`config.mk`:
```
export PLATFORM = asap7
export DESIGN_NAME = axis_wrr_sched
export DESIGN_NICKNAME = d
export VERILOG_FILES = /design/src/rtl/axis_sw_pkg.sv /design/src/rtl/axis_rr_pick.sv /design/src/rtl/axis_wrr_sched.sv
export SDC_FILE = /design/constraint.sdc
export NUM_CORES = 1
export LEC_CHECK = 0
export ABC_CLOCK_PERIOD_IN_PS = 900
export BUFFER_PORTS_ARGS = -buffer_cell BUFx3_ASAP7_75t_R
export CAP_MARGIN = 40
export CORE_ASPECT_RATIO = 1.75
export CORE_UTILIZATION = 35
export CORNER = WC
export DETAILED_ROUTE_END_ITERATION = 6
export GPL_TIMING_DRIVEN = 0
export SKIP_CTS_REPAIR_TIMING = 1
export SLEW_MARGIN = 20
export SYNTH_ARGS = -nofsm -noshare
export SYNTH_HDL_FRONTEND = slang
export SYNTH_SLANG_ARGS = --single-unit
```
`constraint.sdc`:
```
# times in ps, capacitances in fF
create_clock -name clk -period 900 [get_ports clk]
set_input_delay 90 -clock clk [delete_from_list [all_inputs] [get_ports clk]]
set_output_delay 90 -clock clk [all_outputs]
set_load 1 [all_outputs]
```
`src/rtl/axis_sw_pkg.sv`:
```
// Shared types and helpers for the AXI4-Stream switch: port count, scheduler states,
// and one-hot/index conversion used by the scheduler and the switch datapath.
package axis_sw_pkg;

  localparam int unsigned NUM_IN_DEF = 3;
  localparam int unsigned MAX_PORTS  = 16;
  localparam int unsigned MAX_IDX_W  = $clog2(MAX_PORTS);
  localparam int unsigned IDX_W_DEF  = $clog2(NUM_IN_DEF);

  typedef enum logic {
    IDLE = 1'b0,
    BUSY = 1'b1
  } sched_state_e;

  // Callers zero-extend narrower one-hot vectors; an all-zero input yields index 0.
  function automatic logic [MAX_IDX_W-1:0] onehot_to_idx(input logic [MAX_PORTS-1:0] oh);
    logic [MAX_IDX_W-1:0] idx;
    idx = '0;
    for (int unsigned i = 0; i < MAX_PORTS; i++) begin
      if (oh[i]) idx = idx | MAX_IDX_W'(i);
    end
    return idx;
  endfunction

  function automatic logic [MAX_PORTS-1:0] idx_to_onehot(input logic [MAX_IDX_W-1:0] idx);
    logic [MAX_PORTS-1:0] oh;
    oh      = '0;
    oh[idx] = 1'b1;
    return oh;
  endfunction

endpackage

```
`src/rtl/axis_rr_pick.sv`:
```
// Combinational rotate-priority picker: first eligible port after rr_ptr_i,
// wrapping modulo N, with rr_ptr_i itself searched last.
module axis_rr_pick
  import axis_sw_pkg::*;
#(
  parameter int unsigned N  = NUM_IN_DEF,
  localparam int unsigned IW = $clog2(N)
) (
  input  logic [N-1:0]  elig_i,
  input  logic [IW-1:0] rr_ptr_i,
  output logic [N-1:0]  pick_oh_o,
  output logic [IW-1:0] pick_idx_o,
  output logic          any_o
);

  always_comb begin
    logic [IW:0]   sum;
    logic [IW-1:0] cand;
    logic          found;
    found      = 1'b0;
    pick_idx_o = '0;
    sum        = '0;
    cand       = '0;
    for (int unsigned off = 1; off <= N; off++) begin
      // Sum stays below 2*N, so a single conditional subtract implements the modulo.
      sum = {1'b0, rr_ptr_i} + (IW+1)'(off);
      if (sum >= (IW+1)'(N)) sum = sum - (IW+1)'(N);
      cand = sum[IW-1:0];
      if (!found && elig_i[cand]) begin
        found      = 1'b1;
        pick_idx_o = cand;
      end
    end
    any_o     = found;
    pick_oh_o = found ? N'(idx_to_onehot(MAX_IDX_W'(pick_idx_o))) : '0;
  end

endmodule

```
`src/rtl/axis_wrr_sched.sv`:
```
// Weighted round-robin packet scheduler: holds a registered one-hot grant for whole
// packets, up to a per-port number of consecutive packets, with a beat watchdog.
module axis_wrr_sched
  import axis_sw_pkg::*;
#(
  parameter int unsigned NUM_IN    = NUM_IN_DEF,
  parameter int unsigned WEIGHT_W  = 4,
  parameter int unsigned MAX_BEATS = 256,
  localparam int unsigned IDX_W    = $clog2(NUM_IN),
  localparam int unsigned BEAT_W   = $clog2(MAX_BEATS + 1)
) (
  input  logic                         clk,
  input  logic                         rst,
  input  logic [NUM_IN-1:0]            req_valid_i,
  input  logic [NUM_IN-1:0]            req_mask_i,
  input  logic [NUM_IN*WEIGHT_W-1:0]   weight_i,
  input  logic                         beat_fire_i,
  input  logic                         beat_last_i,
  output logic [NUM_IN-1:0]            grant_o,
  output logic [IDX_W-1:0]             grant_idx_o,
  output logic                         grant_active_o,
  output logic                         err_o
);

  sched_state_e          state_q, state_d;
  logic [NUM_IN-1:0]     grant_q, grant_d;
  logic [IDX_W-1:0]      idx_q, idx_d;
  logic [IDX_W-1:0]      rr_ptr_q, rr_ptr_d;
  logic [WEIGHT_W-1:0]   credit_q, credit_d;
  logic [BEAT_W-1:0]     beat_cnt_q, beat_cnt_d;
  logic                  err_q, err_d;

  logic [NUM_IN-1:0]     eligible;
  logic [NUM_IN-1:0]     pick_elig;
  logic [NUM_IN-1:0]     pick_oh;
  logic [IDX_W-1:0]      pick_idx;
  logic                  pick_any;
  logic [WEIGHT_W-1:0]   pick_weight;
  logic [WEIGHT_W-1:0]   pick_credit;
  logic                  cur_elig;
  logic                  wd_hit;

  assign eligible = req_valid_i & ~req_mask_i;
  assign cur_elig = |(eligible & grant_q);

  // A last beat on the watchdog beat is a normal end of packet, so TLAST masks the hit.
  assign wd_hit = (state_q == BUSY) && beat_fire_i && !beat_last_i &&
                  (beat_cnt_q == BEAT_W'(MAX_BEATS - 1));

  assign pick_elig = wd_hit ? (eligible & ~grant_q) : eligible;

  axis_rr_pick #(
    .N (NUM_IN)
  ) u_pick (
    .elig_i     (pick_elig),
    .rr_ptr_i   (rr_ptr_q),
    .pick_oh_o  (pick_oh),
    .pick_idx_o (pick_idx),
    .any_o      (pick_any)
  );

  always_comb begin
    pick_weight = '0;
    for (int unsigned i = 0; i < NUM_IN; i++) begin
      if (pick_idx == IDX_W'(i)) pick_weight = weight_i[i*WEIGHT_W +: WEIGHT_W];
    end
    pick_credit = (pick_weight == '0) ? '0 : pick_weight - WEIGHT_W'(1);
  end

  always_comb begin
    state_d    = state_q;
    grant_d    = grant_q;
    idx_d      = idx_q;
    rr_ptr_d   = rr_ptr_q;
    credit_d   = credit_q;
    beat_cnt_d = beat_cnt_q;
    err_d      = 1'b0;
    case (state_q)
      IDLE: begin
        if (beat_fire_i) err_d = 1'b1;
        if (pick_any) begin
          state_d    = BUSY;
          grant_d    = pick_oh;
          idx_d      = pick_idx;
          rr_ptr_d   = pick_idx;
          credit_d   = pick_credit;
          beat_cnt_d = '0;
        end
      end
      BUSY: begin
        if (beat_fire_i) begin
          if (beat_last_i || wd_hit) begin
            beat_cnt_d = '0;
            err_d      = wd_hit;
            if (!wd_hit && (credit_q != '0) && cur_elig) begin
              credit_d = credit_q - WEIGHT_W'(1);
            end else if (pick_any) begin
              grant_d  = pick_oh;
              idx_d    = pick_idx;
              rr_ptr_d = pick_idx;
              credit_d = pick_credit;
            end else begin
              state_d  = IDLE;
              grant_d  = '0;
              credit_d = '0;
            end
          end else begin
            beat_cnt_d = beat_cnt_q + BEAT_W'(1);
          end
        end
      end
    endcase
  end

  always_ff @(posedge clk or posedge rst) begin
    if (rst) begin
      state_q    <= IDLE;
      grant_q    <= '0;
      idx_q      <= '0;
      rr_ptr_q   <= IDX_W'(NUM_IN - 1);
      credit_q   <= '0;
      beat_cnt_q <= '0;
      err_q      <= 1'b0;
    end else begin
      state_q    <= state_d;
      grant_q    <= grant_d;
      idx_q      <= idx_d;
      rr_ptr_q   <= rr_ptr_d;
      credit_q   <= credit_d;
      beat_cnt_q <= beat_cnt_d;
      err_q      <= err_d;
    end
  end

  assign grant_o        = grant_q;
  assign grant_idx_o    = idx_q;
  assign grant_active_o = |grant_q;
  assign err_o          = err_q;

endmodule

```
`asap7_excerpts/config.mk`:
```
# Excerpt of asap7/config.mk
# A value set with ?= is a default, which the design's own settings replace.
export DONT_USE_CELLS          = *x1p*_ASAP7* *xp*_ASAP7*
export DONT_USE_CELLS          += SDF* ICG*
export PLACE_DENSITY ?= 0.60
export MIN_ROUTING_LAYER       ?= M2
export MIN_CLK_ROUTING_LAYER   ?= M4
export MAX_ROUTING_LAYER       ?= M7
```
`asap7_excerpts/tech.lef`:
```
# Excerpt of asap7/lef/asap7_tech_1x_201209.lef
LAYER M1
  TYPE ROUTING ;
  DIRECTION VERTICAL ;
  PITCH 0.036 ;
  WIDTH 0.018 ;
END M1
LAYER M2
  TYPE ROUTING ;
  DIRECTION HORIZONTAL ;
  WIDTH 0.018 ;
  PITCH 0.045 0.036 ;
END M2
LAYER M3
  TYPE ROUTING ;
  DIRECTION VERTICAL ;
  PITCH 0.036 ;
  WIDTH 0.018 ;
END M3
LAYER M4
  TYPE ROUTING ;
  DIRECTION HORIZONTAL ;
  PITCH 0.048 ;
  WIDTH 0.024 ;
END M4
LAYER M5
  TYPE ROUTING ;
  DIRECTION VERTICAL ;
  PITCH 0.048 ;
  WIDTH 0.024 ;
END M5
LAYER M6
  TYPE ROUTING ;
  DIRECTION HORIZONTAL ;
  PITCH 0.064 ;
  WIDTH 0.032 ;
END M6
LAYER M7
  TYPE ROUTING ;
  DIRECTION VERTICAL ;
  PITCH 0.064 ;
  WIDTH 0.032 ;
  TYPE ROUTING ;
  DIRECTION VERTICAL ;
END M7
# Excerpt of asap7/lef/asap7sc7p5t_28_R_1x_220121a.lef
SITE asap7sc7p5t
  CLASS CORE ;
  SIZE 0.054 BY 0.270 ;
END asap7sc7p5t
```
`asap7_excerpts/setRC.tcl`:
```
# Excerpt of asap7/setRC.tcl
# kohm/um and fF/um, for estimates until the routed wires are extracted.
set_layer_rc -layer M2 -resistance 4.62311E-02 -capacitance 1.84542E-01
set_layer_rc -layer M3 -resistance 3.63251E-02 -capacitance 1.53955E-01
set_layer_rc -layer M4 -resistance 2.03083E-02 -capacitance 1.89434E-01
set_layer_rc -layer M5 -resistance 1.93005E-02 -capacitance 1.71593E-01
set_layer_rc -layer M6 -resistance 1.18619E-02 -capacitance 1.76146E-01
set_layer_rc -layer M7 -resistance 1.25311E-02 -capacitance 1.47030E-01
set_wire_rc -signal -resistance 3.23151E-02 -capacitance 1.73323E-01
set_wire_rc -clock -resistance 5.13971E-02 -capacitance 1.44549E-01
```
`asap7_excerpts/cells.lib`:
```
/* Parts of the Liberty data used for synthesis and timing (excerpt, values as in the source).
   Cells: for some kinds of gate, the type with the most total area after synthesis (run 1). Some
   cells of the worst setup path after layout (run 1) are included. Delay tables are given for some
   arcs of that path, cut to the rows and columns near its slews and loads. The other tables are
   samples, cut to their first index points. Units and nominal conditions, the same in each file,
   are given once. Other cells, attributes and tables are omitted. */
/* asap7/lib/NLDM/asap7sc7p5t_AO_RVT_SS_nldm_211120.lib.gz */
library (asap7sc7p5t_AO_RVT_SS_nldm_211120) {
  delay_model : table_lookup;
  capacitive_load_unit (1,ff);
  leakage_power_unit : "1pW";
  time_unit : "1ps";
  voltage_unit : "1V";
  input_threshold_pct_fall : 50;
  input_threshold_pct_rise : 50;
  nom_temperature : 100;
  nom_voltage : 0.63;
  output_threshold_pct_fall : 50;
  output_threshold_pct_rise : 50;
  slew_lower_threshold_pct_fall : 10;
  slew_lower_threshold_pct_rise : 10;
  slew_upper_threshold_pct_fall : 90;
  slew_upper_threshold_pct_rise : 90;
  operating_conditions (PVT_0P63V_100C) {
    process : 1;
    temperature : 100;
    voltage : 0.63;
  }
  lu_table_template (delay_template_7x7_x1) {
    variable_1 : input_net_transition;
    variable_2 : total_output_net_capacitance;
  }
  cell (AO21x2_ASAP7_75t_R) {
    area : 0.10206;
    pin (Y) {
      direction : output;
      function : "(A1 * A2) + (B)";
      timing () {
        related_pin : "A2";
        timing_sense : positive_unate;
        timing_type : combinational;
        cell_fall (delay_template_7x7_x1) {
          index_1 ("20, 40");
          index_2 ("1.44, 2.88, 5.76");
          values ( \
            "39.8211, 45.1128, 53.8023", \
            "46.0266, 51.2929, 59.7023" \
          );
        }
      }
    }
    pin (A1) {
      direction : input;
      capacitance : 0.514953;
    }
    pin (A2) {
      direction : input;
      capacitance : 0.529686;
    }
    pin (B) {
      direction : input;
      capacitance : 0.530288;
    }
  }
}
/* asap7/lib/NLDM/asap7sc7p5t_INVBUF_RVT_SS_nldm_220122.lib.gz */
library (asap7sc7p5t_INVBUF_RVT_SS_nldm_211120) {
  cell (INVx1_ASAP7_75t_R) {
    area : 0.04374;
    leakage_power () {
      value : 707.158;
    }
    pin (Y) {
      direction : output;
      function : "!A";
    }
    pin (A) {
      direction : input;
      capacitance : 0.578766;
    }
  }
}
/* asap7/lib/NLDM/asap7sc7p5t_OA_RVT_SS_nldm_211120.lib.gz */
library (asap7sc7p5t_OA_RVT_SS_nldm_211120) {
  lu_table_template (delay_template_7x7_x1) {
    variable_1 : input_net_transition;
    variable_2 : total_output_net_capacitance;
  }
  cell (OA21x2_ASAP7_75t_R) {
    area : 0.10206;
    pin (Y) {
      direction : output;
      function : "(A1 * B) + (A2 * B)";
      timing () {
        related_pin : "A2";
        timing_sense : positive_unate;
        timing_type : combinational;
        cell_rise (delay_template_7x7_x1) {
          index_1 ("10, 20, 40");
          index_2 ("1.44, 2.88");
          values ( \
            "31.1378, 36.9426", \
            "34.4244, 40.1702", \
            "40.7443, 46.4653" \
          );
        }
      }
    }
    pin (A1) {
      direction : input;
      capacitance : 0.513005;
    }
    pin (A2) {
      direction : input;
      capacitance : 0.542924;
    }
    pin (B) {
      direction : input;
      capacitance : 0.531608;
    }
  }
  cell (OAI21x1_ASAP7_75t_R) {
    area : 0.11664;
    leakage_power () {
      value : 1909.21;
    }
    pin (Y) {
      direction : output;
      function : "(!A1 * !A2) + (!B)";
    }
    pin (A1) {
      direction : input;
      capacitance : 1.02824;
    }
    pin (A2) {
      direction : input;
      capacitance : 0.874367;
    }
    pin (B) {
      direction : input;
      capacitance : 1.16756;
    }
  }
}
/* asap7/lib/NLDM/asap7sc7p5t_SEQ_RVT_SS_nldm_220123.lib */
library (asap7sc7p5t_SEQ_RVT_SS_nldm_220123) {
  power_lut_template (passive_power_template_7x1) {
    variable_1 : input_transition_time;
  }
  cell (DFFASRHQNx1_ASAP7_75t_R) {
    area : 0.37908;
    leakage_power () {
      value : 4004.39;
    }
    pin (QN) {
      direction : output;
      function : "IQN";
    }
    pin (CLK) {
      direction : input;
      capacitance : 0.433982;
      internal_power () {
        when : "(!D * !RESETN * !SETN * !QN)";
        rise_power (passive_power_template_7x1) {
          index_1 ("5, 10, 20");
          values ( \
            "0.212268, 0.210696, 0.208206" \
          );
        }
      }
    }
    pin (D) {
      direction : input;
      capacitance : 0.527811;
    }
    pin (RESETN) {
      direction : input;
      capacitance : 0.704025;
    }
    pin (SETN) {
      direction : input;
      capacitance : 1.02641;
    }
    ff (IQN,IQNN) {
      clear : "!SETN";
      clocked_on : "CLK";
      next_state : "!D";
      preset : "!RESETN";
    }
  }
}
/* asap7/lib/NLDM/asap7sc7p5t_SIMPLE_RVT_SS_nldm_211120.lib.gz */
library (asap7sc7p5t_SIMPLE_RVT_SS_nldm_211120) {
  lu_table_template (delay_template_7x7_x1) {
    variable_1 : input_net_transition;
    variable_2 : total_output_net_capacitance;
  }
  cell (AND3x1_ASAP7_75t_R) {
    area : 0.08748;
    leakage_power () {
      value : 1507.8;
    }
    pin (Y) {
      direction : output;
      function : "(A * B * C)";
      timing () {
        related_pin : "A";
        timing_sense : positive_unate;
        timing_type : combinational;
        cell_rise (delay_template_7x7_x1) {
          index_1 ("20, 40, 80");
          index_2 ("0.72, 1.44, 2.88");
          values ( \
            "36.3848, 42.2546, 52.4902", \
            "42.2451, 48.0964, 58.3239", \
            "51.2541, 57.2655, 67.7861" \
          );
        }
      }
    }
    pin (A) {
      direction : input;
      capacitance : 0.548668;
    }
    pin (B) {
      direction : input;
      capacitance : 0.511133;
    }
    pin (C) {
      direction : input;
      capacitance : 0.510343;
    }
  }
  cell (OR4x2_ASAP7_75t_R) {
    area : 0.11664;
    pin (Y) {
      direction : output;
      function : "(A) + (B) + (C) + (D)";
      timing () {
        related_pin : "A";
        timing_sense : positive_unate;
        timing_type : combinational;
        cell_fall (delay_template_7x7_x1) {
          index_1 ("20, 40, 80");
          index_2 ("1.44, 2.88");
          values ( \
            "66.2937, 73.6325", \
            "70.7894, 78.1117", \
            "81.7239, 89.0132" \
          );
        }
      }
    }
    pin (A) {
      direction : input;
      capacitance : 0.552405;
    }
    pin (B) {
      direction : input;
      capacitance : 0.507768;
    }
    pin (C) {
      direction : input;
      capacitance : 0.505396;
    }
    pin (D) {
      direction : input;
      capacitance : 0.523285;
    }
  }
}
```
## Word-level counts from Yosys, hierarchy flattened

Cells that the tools add are included.

| storage, ports and cells | value |
|---|---|
| bits in registers | 22 |
| input port bits | 22 |
| output and inout bits | 7 |
| logic and storage cells | 116 |

| cells by class | value |
|---|---|
| add/sub/neg operators | 9 |
| order comparisons | 8 |
| eq/ne operators | 7 |
| muxes and demuxes | 57 |
| bitwise operators | 6 |
| reductions and logical operators | 22 |

Operator list:

| cell | number |
|---|---|
| 2-to-1 mux 4 bit | 9 |
| 2-to-1 mux 2 bit | 14 |
| 2-to-1 mux 9 bit | 3 |
| 2-to-1 mux 3 bit | 6 |
| case mux 9 bit (2 select lines) | 1 |
| 2-to-1 mux 1 bit | 14 |
| adder 9 x 1 -> 9 bit (second input constant) | 1 |
| AND 3 bit | 3 |
| == test 9 x 8 -> 1 bit (second input constant) | 1 |
| greater-or-equal comparator 3 x 2 -> 1 bit (second input constant) | 3 |
| < comparator 2 x 3 -> 1 bit (second input constant) | 3 |
| logical AND 1 bit | 8 |
| case mux 2 bit (2 select lines) | 2 |
| case mux 4 bit (2 select lines) | 1 |
| subtractor 4 x 1 -> 4 bit (second input constant) | 2 |
| adder 2 x 2 -> 3 bit (second input constant) | 2 |
| binary-select mux 1 bit (select 2 bit) | 3 |
| inequality test 2 bit (second input constant) | 3 |
| inverter 3 bit | 2 |
| case mux 3 bit (2 select lines) | 1 |
| AND reduction 3 bit | 2 |
| OR reduction 3 bit | 2 |
| subtractor 2 bit (second input constant) | 3 |
| < comparator 2 x 5 -> 1 bit (second input constant) | 1 |
| 15 further kinds | 19 |

## Longest topological paths before layout

Gate-level depths: netlist (run 1).

| logic depth | value |
|---|---|
| word-level depth | 24 |
| depth in mapped cells | 11 |
| gate-level depth less buffers | 9 |

## Hierarchy

From an unflattened synthesis (run 1), not the netlist that was laid out.

| second synthesis, totals | value |
|---|---|
| cells, all modules | 165 |
| area, all modules | 21.535 µm² |

By module, submodules not included:

| module | times used | cells an instance | area each (µm²) | sequential area each (µm²) |
|---|---|---|---|---|
| axis_wrr_sched | 1 | 148 | 19.960 | 7.961 |
| axis_rr_pick | 1 | 17 | 1.575 | 0.000 |

## Least setup slack after synthesis (run 1)

Ideal clock, no wire load.

| timing path | value |
|---|---|
| path kind | flip-flop to flip-flop |
| start | register beat_cnt_q[0] |
| end | register credit_q[2] |
| library setup time | 34.0 ps |
| data arrival time | 623.0 ps |
| data required time | 866.0 ps |
| slack | 242.9 ps |
| stages on the path, launching flop included | 11 |
| buffers on the path | 1 |
| clock period less this slack | 657.1 ps |
| cell sequence | DFFASRHQNx1 OR4x2 OR5x1 BUFx6f OA211x2 AO21x2 OA21x2 AOI221x1 AND3x1 AND3x1 OA21x2 |

| between the ends | value |
|---|---|
| longest elaborated chain between the ends | 23 |
| elaborated cells between the ends (all ways) | 41 |
| classes of those cells | add/sub: 1; eq/ne: 5; mux: 23; reduce/logical: 12 |

RTL lines:

| item | line | source |
|---|---|---|
| start: declaration | axis_wrr_sched.sv:30 | `logic [BEAT_W-1:0] beat_cnt_q, beat_cnt_d;` |
| start signal: assignment | axis_wrr_sched.sv:130 | `beat_cnt_q <= beat_cnt_d;` |
| == test 9 x 8 -> 1 bit * | axis_wrr_sched.sv:48 | `(beat_cnt_q == BEAT_W'(MAX_BEATS - 1));` |
| logical AND 1 bit * | axis_wrr_sched.sv:47 | `assign wd_hit = (state_q == BUSY) && beat_fire_i && !beat_last_i &&` |
| 2-to-1 mux 3 bit | axis_wrr_sched.sv:50 | `assign pick_elig = wd_hit ? (eligible & ~grant_q) : eligible;` |
| binary-select mux 1 bit (select 2 bit) | axis_rr_pick.sv:29 | `if (!found && elig_i[cand]) begin` |
| 2-to-1 mux 1 bit (implied by the code) | axis_rr_pick.sv:29 |  |
| 2-to-1 mux 1 bit | axis_rr_pick.sv:29 |  |
| zero test 1 bit | axis_rr_pick.sv:29 |  |
| logical AND 1 bit | axis_rr_pick.sv:29 |  |
| [... 5 more ...] | -- |  |
| 2-to-1 mux 4 bit (3 in series) | axis_wrr_sched.sv:65 | `if (pick_idx == IDX_W'(i)) pick_weight = weight_i[i*WEIGHT_W +: WEIGHT_W];` |
| subtractor 4 x 1 -> 4 bit or zero test 4 bit (tied branches) | axis_wrr_sched.sv:67 | `pick_credit = (pick_weight == '0) ? '0 : pick_weight - WEIGHT_W'(1);` |
| 2-to-1 mux 4 bit | axis_wrr_sched.sv:67 |  |
| 2-to-1 mux 4 bit | axis_wrr_sched.sv:97 | `end else if (pick_any) begin` |
| 2-to-1 mux 4 bit | axis_wrr_sched.sv:95 | `if (!wd_hit && (credit_q != '0) && cur_elig) begin` |
| 2-to-1 mux 4 bit | axis_wrr_sched.sv:92 | `if (beat_last_i \|\| wd_hit) begin` |
| 2-to-1 mux 4 bit | axis_wrr_sched.sv:91 | `if (beat_fire_i) begin` |
| case mux 4 bit (2 select lines) | axis_wrr_sched.sv:78 | `case (state_q)` |
| end signal: assignment | axis_wrr_sched.sv:129 | `credit_q <= credit_d;` |
| end: declaration | axis_wrr_sched.sv:29 | `logic [WEIGHT_W-1:0] credit_q, credit_d;` |

Every way passes the cells marked *; elsewhere a longest branch is shown, timed or not. The select of a mux whose other input is x is not followed.
A chain may end at the register's enable or synchronous reset.

## Worst setup path in the final report (run 1)

Same ends and word-level chain as after synthesis.

## Cells and area after synthesis (run 1), for the excerpt's cell types

Cells by type:

| cell type | number | area of all instances (µm²) |
|---|---|---|
| DFFASRHQNx1 | 21 | 7.961 |
| OAI21x1 | 13 | 1.516 |
| AND3x1 | 14 | 1.225 |
| INVx1 | 25 | 1.094 |
| OA21x2 | 10 | 1.021 |
| AO21x2 | 2 | 0.204 |
| OR4x2 | 1 | 0.117 |
| other types (25) | 86 | 9.215 |
| all cells | 172 | 22.351 |

## Worst setup path after layout (run 1), arc by arc

Loads are pin plus wire capacitance. Wire resistance can move a delay away from a plain table lookup.

| launch | value |
|---|---|
| path kind | flip-flop to flip-flop |
| launch clock arrival | 67.0 ps |

Arc by arc:

| cell type | arc | edges | input wire delay (ps) | input transition (ps) | fanout | load capacitance (fF) | arc delay (ps) |
|---|---|---|---|---|---|---|---|
| DFFASRHQNx1 | CLK->QN | rise->fall | 0.0 | 49.8 | 4 | 3.94 | 126.4 |
| OR4x2 | A->Y | fall->fall | 0.6 | 72.5 | 4 | 2.43 | 84.6 |
| OR5x1 | E->Y | fall->fall | 0.2 | 33.6 | 1 | 1.34 | 81.8 |
| BUFx6f | A->Y | fall->fall | 0.1 | 33.2 | 7 | 5.57 | 36.1 |
| OA211x2 | A1->Y | fall->fall | 1.1 | 17.8 | 4 | 2.70 | 57.0 |
| AO21x2 | A2->Y | fall->fall | 0.2 | 30.8 | 5 | 4.34 | 52.6 |
| OA21x2 | A2->Y | fall->fall | 0.3 | 34.6 | 1 | 0.89 | 42.8 |
| AOI221x1 | B2->Y | fall->rise | 0.1 | 14.9 | 5 | 4.45 | 57.3 |
| AND3x1 | B->Y | rise->rise | 0.9 | 110.6 | 3 | 1.94 | 63.9 |
| AND3x1 | A->Y | rise->rise | 0.2 | 39.1 | 1 | 0.74 | 42.1 |
| OA21x2 | A2->Y | rise->rise | 0.1 | 20.5 | 1 | 0.83 | 32.1 |

| end of the path | value |
|---|---|
| data arrival time | 747.5 ps |
| data required time | 947.2 ps |
| slack | 199.7 ps |

==> results.json, run 1 <==
{
  "initial_core_util_pct": 36.34,
  "final_common_cell": "BUFx3",
  "clk_latency_ps": 69,
  "core_area_um2": 61.50,
  "portBuffers": 28,
  "grt_pass1_wl_um": 739,
  "first_global_vias": 1649,
  "yosysWarnings": 1,
  "die_h_um": 12.57,
  "leakage_nw": 282.3,
  "skew_ps": 7.460,
  "route.detailed.drc": 0,
  "async_reset_ff_share_pct": 100.0,
  "power.density_mw_per_mm2": 3073,
  "ys_ff_latch": 21,
  "cp.arrival_ps": 748,
  "outcome": "complete, no violations",
  "p_total_mw": 0.08666,
  "die_w_um": 8.040,
  "dieArea_um2": 101.1,
  "hp-class": "in -> async",
  "dp_hpwl_um": 367.1,
  "tns_ps": 0,
  "cts_sinks": 21,
  "synthCells": 172,
  "slew_headroom_pct": 55.93,
  "rrSetupSlack_ps": 200,
  "netlist_area_um2": 22.35,
  "io-pin-count": 29,
  "rsz0062_at_grt": "false",
  "path_delay_family": "simple AND/OR/NAND/NOR gates",
  "final_area_um2": 28.20,
  "htreeDepth": 1,
  "hold_violations": 0,
  "layout_min_cycle_time_ps": 700.3,
  "grt_overflow_total": 0,
  "grt_use_total_pct": 5.642,
  "clock.fmax_ghz": 1.428,
  "worst_pin_slew_ps": 141.0,
  "slowest_delay_ps": 126,
  "cp_slowest_cell": "DFFASRHQNx1",
  "yosysUniqueCellTypes": 32,
  "placedInstanceArea_um2": 27.91,
  "drive_above_1_share_pct": 37.95,
  "criticalPathCategory": "reg -> reg",
  "ant_nets": 0,
  "drtPass1Iterations": 2,
  "setup-violations-final": 0,
  "post_synth.cell_area_avg_um2": 0.1299,
  "start_kind": "flop",
  "diodes": 0,
  "vias_per_cell": 5.623,
  "area_growth_syn_to_layout_pct": 26.16,
  "routedWlPerCell_um": 1.463,
  "grt_max_degree": 22,
  "cts_tree": "done",
  "cts_buffer_depth": 2,
  "period_share_pct": 77.81,
  "place_congestion": 0.5249,
  "final_cell_mix": "BUFx3 (28), INVx1 (24), DFFASRHQNx1 (21), TIEHIx1 (21), AND3x1 (14)",
  "path_cells": "OR4x2 > OR5x1 > BUFx6f > OA211x2 > AO21x2 > OA21x2 > AOI221x1 > AND3x1 > AND3x1 > OA21x2",
  "yosysSeqAreaShare_pct": 35.62,
  "maxCapViolCount": 0,
  "cts.reportedPaths.clkPinSlew_ps": 50,
  "critPathCaptureType": "flop",
  "std_cell_rows": 38,
  "cts-root-buf": "BUFx2",
  "critPathRequiredTime_ps": 947,
  "drtIter0Drc": 26,
  "cts_buffers": 3,
  "wl_um": 439,
  "worstPathBufferInverterCount": 1,
  "path_max_fanout": 7,
  "vias": 1687,
  "fillCellCount": 355,
  "layout.nets": 247,
  "peakVddDrop_mv": 0.6336,
  "slew_violations": 0,
  "synth_top_flop_cell": "DFFASRHQNx1"
}
-- area by class of cell --
class	count	area [µm²]	share of cell area, %
multi-input cells	119	12.67	44.93
flip-flops and latches	21	7.961	28.23
repair buffers	28	2.449	8.687
well taps	76	2.216	7.859
inverters	25	1.108	3.930
tie cells	21	0.9185	3.257
plain buffers	6	0.5832	2.068
clock buffers	4	0.2916	1.034
-- synthesized netlist by cell type (2+ instances only) --
library cell | n | area, µm²
DFFASRHQNx1 | 21 | 7.961
AO221x1 | 2 | 0.2916
AO21x2 | 2 | 0.2041
NOR2x1 | 5 | 0.4374
AOI21x1 | 2 | 0.2333
AOI221x1 | 3 | 0.6124
BUFx6f | 2 | 0.2916
OA211x2 | 5 | 0.5832
AND2x2 | 13 | 1.137
OR5x1 | 4 | 0.4666
NAND2x1 | 11 | 0.9623
OR4x1 | 2 | 0.2041
INVx1 | 25 | 1.094
AO21x1 | 9 | 0.7873
OR2x2 | 4 | 0.3499
OR3x1 | 6 | 0.5249
AND3x1 | 14 | 1.225
OA21x2 | 10 | 1.021
BUFx2 | 4 | 0.2916
XNOR2x2 | 4 | 0.6415
OAI21x1 | 13 | 1.516
-- final timing paths --
check,startpoint,endpoint,cells after the start
max in group asynchronous,rst,rr_ptr_q[1],2
min in group clk,beat_fire_i,err_o,2
worst min register to register,grant_idx_o[1],grant_idx_o[1],1
worst max register to register,beat_cnt_q[0],credit_q[2],10
worst max-delay path,beat_cnt_q[0],credit_q[2],10
worst min-delay path,rst,err_o,2
-- through the flow --
stage	util (%)	hold WS [ps]	worst slack, ps	instances
floorplan	-	80.26	242.9	192
global placement	45.35	83.55	199.7	296
detailed placement	45.38	84.08	202.2	296
CTS	45.85	42.23	197.2	300
global route	45.85	39.36	177.7	300
finish	45.85	42.32	199.7	300
-- flip-flops by register name, summed over array words and instances, names as in the netlist --
register and flops:
beat_cnt_q 9, credit_q 4, grant_o 3, rr_ptr_q 2, err_o 1, grant_idx_o 1
state_q 1
-- report_power, final --
part | total [mW] | internal, mW | switching (mW) | leakage [nW]
sequential | 0.0337 | 0.0262 | 0.00748 | 43.7
combinational | 0.0433 | 0.0235 | 0.0195 | 235
clock | 0.00966 | 0.00353 | 0.00613 | 3.77
total | 0.0867 | 0.0532 | 0.0331 | 282
-- layer usage --
| layer | vias to the layer above | wire (µm) | GRT usage (%) |
|---|---|---|---|
| M3 | 59 | 253 | 13.55 |
| M5 | 0 | 18 | 2.378 |
| M6 | 0 | 0 | 0 |
| M1 | 681 | - | - |
| M4 | 16 | 22 | 0.9244 |
| M7 | - | 0 | 0 |
| M2 | 931 | 144 | 10.25 |
-- cell families after synthesis --
kind of cell,after synthesis,synth area share [%]
other,1,0.1957
buffers and inverters,31,7.502
AND/OR/NAND/NOR,64,26.68
AO/OA/AOI/OAI,50,26.42
XOR/XNOR,5,3.588
flip-flops,21,35.62
(Power assumes the default switching activity.)
==> run 2, diff against run 1 <==
--- a/config.mk
+++ b/config.mk
@@ -5,7 +5,7 @@
 export SDC_FILE = /design/constraint.sdc
 export NUM_CORES = 1
 export LEC_CHECK = 0
-export ABC_CLOCK_PERIOD_IN_PS = 900
+export ABC_CLOCK_PERIOD_IN_PS = 650
 export BUFFER_PORTS_ARGS = -buffer_cell BUFx3_ASAP7_75t_R
 export CAP_MARGIN = 40
 export CORE_ASPECT_RATIO = 1.75
==> constraint.sdc (replaced) <==
# times in ps, capacitances in fF
create_clock -name clk -period 650 [get_ports clk]
set_input_delay 65 -clock clk [delete_from_list [all_inputs] [get_ports clk]]
set_output_delay 65 -clock clk [all_outputs]
set_load 1 [all_outputs]
==> results.json, run 2 (synthesis results as in run 1) <==
{
  "layout_min_cycle_time_ps": 656.3,
  "cts_sinks": 21,
  "area_growth_syn_to_layout_pct": 33.66,
  "layout.nets": 266,
  "tns_ps": -6.265,
  "ant_nets": 0,
  "final_area_um2": 29.87,
  "wl_um": 457,
  "seq_power_share_pct": 35.1,
  "portBuffers": 28,
  "top_register": "beat_cnt_q",
  "std_cell_rows": 38,
  "vias_per_cell": 5.483,
  "hold_violations": 0,
  "leakage_nw": 309.4,
  "clock.fmax_ghz": 1.524,
  "route.detailed.drc": 0,
  "peakVddDrop_mv": 0.7402,
  "p_clk_share_pct": 10.7,
  "cp.arrival_ps": 707,
  "grt_max_degree": 22,
  "dp_slack_ps": -48.86,
  "core_area_um2": 61.50,
  "wl_m4_um": 19,
  "cts_tree": "done",
  "fillCellCount": 368,
  "cts_buffers": 3,
  "final_common_cell": "BUFx3",
  "path_max_fanout": 7,
  "place_congestion": 0.5213,
  "wl_m3_um": 258,
  "die_w_um": 8.040,
  "power_frac_comb_pct": 54.2,
  "outcome": "complete, but fails checks",
  "dieArea_um2": 101.1,
  "worst_pin_slew_ps": 146.9,
  "netSwitchingFraction_pct": 37.40,
  "grt_pass1_wl_um": 735,
  "intPower_mw": 0.08063,
  "skew_ps": 6.386,
  "final_cell_mix": "BUFx3 (34), INVx1 (24), DFFASRHQNx1 (21), TIEHIx1 (21), BUFx2 (20)",
  "vias": 1749,
  "final_cells": 319,
  "routedWlPerCell_um": 1.433,
  "violations": "negative setup slack",
  "clk_latency_ps": 70,
  "grt_overflow_total": 0,
  "htreeDepth": 1,
  "drive_above_1_share_pct": 43.21,
  "crit-reg2reg-launch": "beat_cnt_q[2]",
  "placedInstanceArea_um2": 27.91,
  "dp.cells": 296,
  "critPathCaptureType": "flop",
  "critPathRequiredTime_ps": 701,
  "rsz0062_at_grt": "true",
  "hp-class": "in -> async",
  "cp-startpoint": "beat_cnt_q[2]",
  "die_h_um": 12.57,
  "maxCapViolCount": 0,
  "slowest_delay_ps": 112,
  "path_cells": "OR4x2 > OR5x1 > BUFx6f > OA211x2 > AO21x2 > NOR2x2 > BUFx3 > AO221x1 > AND2x2 > AO221x1 > OA21x2",
  "wl_m2_um": 163,
  "initial_core_util_pct": 36.34,
  "drtIter0Drc": 12,
  "power.density_mw_per_mm2": 4328,
  "power_switching_mw": 0.04836,
  "setup-violations-final": 1,
  "diodes": 0,
  "grt_use_total_pct": 5.691,
  "start_kind": "flop",
  "worst_path_most_repeated_cell": "AO221x1",
  "cts-root-buf": "BUFx2",
  "slew_headroom_pct": 54.09,
  "first_global_vias": 1623,
  "cts_buffer_depth": 2,
  "layout_setup_ws_ps": -6.265,
  "drtPass1Iterations": 3,
  "criticalPathCategory": "reg -> reg",
  "cts.reportedPaths.clkPinSlew_ps": 54,
  "dp_hpwl_um": 362.8,
  "largest_reg_flops": 9,
  "cp_slowest_cell": "DFFASRHQNx1",
  "io-pin-count": 29,
  "slew_violations": 0,
  "period_share_pct": 101.0
}
## run 2: layout make-up
type	instances	area (µm²)	share of cell area (%)
tap	76	2.216	7.418
clock buffer	4	0.2916	0.9761
buffer	4	0.4374	1.464
tie	21	0.9185	3.075
timing repair buffer	49	4.141	13.86
inverter	25	1.108	3.709
sequential	21	7.961	26.65
multi-input combinational	119	12.80	42.85
## run 2: final timing paths
| path | slack, ps | end | cells after the start |
|---|---|---|---|
| worst max-delay path | -6 | credit_q[2] | 11 |
| worst min register to register | 83 | grant_idx_o[1] | 1 |
| max in group asynchronous | 554 | rr_ptr_q[1] | 2 |
| worst max register to register | -6 | credit_q[2] | 11 |
| min in group clk | 19 | err_o | 2 |
| worst min-delay path | 14 | credit_q[2] | 2 |
## run 2: through the flow
step | utilization [%] | total power [mW] | hold WS (ps)
6_report | 48.58 | 0.1293 | 14.13
5_1_grt | 48.58 | 0.1359 | 10.16
4_1_cts | 45.85 | 0.1217 | 14.52
3_5_place_dp | 45.38 | 0.1077 | 84.68
3_3_place_gp | 45.35 | 0.1077 | 84.06
2_1_floorplan | - | 0.09324 | 73.75
## run 2: critical path: cells and delay by family (launching register included)
family | cells | cell delay (ps)
buf+inv | 2 | 72
compound gates | 5 | 228
simple gates | 4 | 222
flops | 1 | 112
## run 2: layer usage
metal / global-route usage, % / vias up / share of wire [%]
M6: 0 / 0 / 0
M3: 13.09 / 42 / 56
M4: 1.085 / 17 / 4.2
M2: 10.83 / 971 / 36
M1: - / 719 / -
M7: 0 / - / 0
M5: 2.460 / 0 / 3.5
## run 2: power by group through the flow
stage	clock [mW]	sequential [mW]	combinational [mW]
floorplan	0	0.0460	0.0472
global placement	0	0.0473	0.0604
detailed placement	0	0.0472	0.0604
CTS	0.0146	0.0464	0.0607
global route	0.0157	0.0463	0.0738
finish	0.0138	0.0454	0.0701
==> run 3, diff against run 2 <==
--- a/config.mk
+++ b/config.mk
@@ -6,13 +6,14 @@
 export NUM_CORES = 1
 export LEC_CHECK = 0
 export ABC_CLOCK_PERIOD_IN_PS = 650
-export BUFFER_PORTS_ARGS = -buffer_cell BUFx3_ASAP7_75t_R
 export CAP_MARGIN = 40
 export CORE_ASPECT_RATIO = 1.75
-export CORE_UTILIZATION = 35
+export CORE_UTILIZATION = 63
 export CORNER = WC
 export DETAILED_ROUTE_END_ITERATION = 6
+export DONT_BUFFER_PORTS = 1
 export GPL_TIMING_DRIVEN = 0
+export PLACE_DENSITY = 0.81
 export SKIP_CTS_REPAIR_TIMING = 1
 export SLEW_MARGIN = 20
 export SYNTH_ARGS = -nofsm -noshare
==> results.json, run 3 (synthesis results as in run 1) <==
{
  "vias_per_cell": 6.557,
  "grt_overflow_total": 0,
  "worst_path_most_repeated_cell": "OA21x2",
  "top_register": "beat_cnt_q",
  "place_congestion": 0.5634,
  "leakage_nw": 275.4,
  "layout_min_cycle_time_ps": 665.0,
  "whs_path_depth": 2,
  "path_max_fanout": 6,
  "rsz0062_at_grt": "true",
  "worst_hold_slack_ps": 22.81,
  "layout_setup_ws_ps": -15.01,
  "maxCapViolCount": 0,
  "ant_nets": 0,
  "wl_um": 482,
  "slew_headroom_pct": 70.53,
  "cts_buffers": 3,
  "route.detailed.drc": 0,
  "critPathRequiredTime_ps": 700,
  "core_area_um2": 33.48,
  "period_share_pct": 102.3,
  "first_global_vias": 1642,
  "slowest_delay_ps": 115,
  "cts_sinks": 21,
  "finish.utilization_pct": 82.45,
  "worstHoldStart": "beat_fire_i",
  "vias": 1849,
  "cp_slowest_cell": "DFFASRHQNx1",
  "layout.nets": 249,
  "hold_violations": 0,
  "path_cells": "OR4x2 > OR5x1 > BUFx6f > OA211x2 > AO21x2 > BUFx3 > OA21x2 > AOI221x1 > AND3x2 > AND3x1 > OA21x2",
  "cp.arrival_ps": 715,
  "grt_max_degree": 12,
  "diodes": 0,
  "violations": "negative setup slack",
  "grt-busiest-layer": "M3",
  "dieArea_um2": 64.23,
  "die_h_um": 9.879,
  "drtIter0Drc": 32,
  "drtPass1Iterations": 4,
  "peakVddDrop_mv": 1.860,
  "setup-violations-final": 5,
  "crit-reg2reg-launch": "beat_cnt_q[2]",
  "globalRoutem3Util_pct": 19.03,
  "outcome": "complete, but fails checks",
  "grt_util_m2_pct": 16.68,
  "final_cells": 282,
  "worst_pin_slew_ps": 94.32,
  "fillCellCount": 151,
  "final_cell_mix": "BUFx2 (30), INVx1 (24), DFFASRHQNx1 (21), TIEHIx1 (21)",
  "critPathCaptureType": "flop",
  "htreeDepth": 1,
  "initial_core_util_pct": 66.77,
  "skew_ps": 6.219,
  "clk_latency_ps": 69,
  "grt_pass1_wl_um": 727,
  "slew_violations": 0,
  "die_w_um": 6.502,
  "grt_use_total_pct": 8.665,
  "area_growth_syn_to_layout_pct": 23.48,
  "routedWlPerCell_um": 1.709,
  "drive_above_1_share_pct": 38.94,
  "hp-class": "in -> reg",
  "start_kind": "flop",
  "rrSetupSlack_ps": -15,
  "worstHoldEndpoint": "err_o",
  "cts_buffer_depth": 2,
  "power.density_mw_per_mm2": 4454,
  "cts.reportedPaths.clkPinSlew_ps": 55,
  "io-pin-count": 29,
  "worstReg2RegEnd": "credit_q[2]",
  "portBuffers": 0,
  "std_cell_rows": 28,
  "largest_reg_flops": 9,
  "m4_usage_pct": 2.561,
  "dp.cells": 250,
  "cts_tree": "done",
  "criticalPathCategory": "reg -> reg",
  "final_common_cell": "BUFx2",
  "dp_hpwl_um": 358.4,
  "clock.fmax_ghz": 1.504,
  "r2r_cells": 11,
  "cts-root-buf": "BUFx2"
}
-- run 3: report_power, final --
part	total [mW]	switching [mW]	internal, mW
logic	0.0630	0.0297	0.0330
registers	0.0462	0.00994	0.0362
clock network	0.0137	0.00884	0.00489
total	0.123	0.0485	0.0742
-- run 3: layout make-up --
class                   instances  area (µm²)  area share [%]
flip-flops and latches         21       7.961           28.84
inverters                      25       1.108           4.015
well taps                      56       1.633           5.917
repair buffers                 31       2.435           8.822
tie cells                      21      0.9185           3.328
clock buffers                   4      0.2916           1.057
multi-input cells             119       12.74           46.17
plain buffers                   5      0.5103           1.849
-- run 3: critical path: cells and delay by family, from the launching register on --
kind / cells / cell delay, ps
simple gates: 4 / 252
flops: 1 / 115
compound gates: 5 / 207
buf+inv: 2 / 70
-- run 3: how the worst max path moves through the flow --
stage                       end     startpoint  slack, ps  cells past startpoint
floorplan           credit_q[2]  beat_cnt_q[0]         -7                     10
global placement    credit_q[2]  beat_cnt_q[0]        -47                     10
detailed placement  credit_q[2]  beat_cnt_q[0]        -51                     10
CTS                 credit_q[2]  beat_cnt_q[0]        -55                     10
global route        credit_q[2]  beat_cnt_q[2]        -29                     10
finish              credit_q[2]  beat_cnt_q[2]        -15                     11
-- run 3: layer usage --
layer | up-vias | wire length, µm | share of wire, %
M4 | 21 | 54 | 11
M2 | 1006 | 146 | 30
M7 | - | 0 | 0
M5 | 0 | 18 | 3.7
M1 | 685 | - | -
M3 | 137 | 263 | 55
M6 | 0 | 0 | 0
-- run 3: stage by stage --
| step | total power [mW] | TNS (ps) | cell area, µm² | setup slack [ps] |
|---|---|---|---|---|
| after CTS | 0.1132 | -477.4 | 25.38 | -55.38 |
| final | 0.1229 | -35.37 | 27.60 | -15.01 |
| after global routing | 0.1275 | -116.3 | 27.60 | -29.40 |
| after detailed placement | 0.09992 | -364.4 | 25.09 | -50.54 |
| after floorplan | 0.09324 | -7.051 | 23.23 | -7.051 |
| after global placement | 0.09861 | -320.3 | 24.86 | -46.73 |
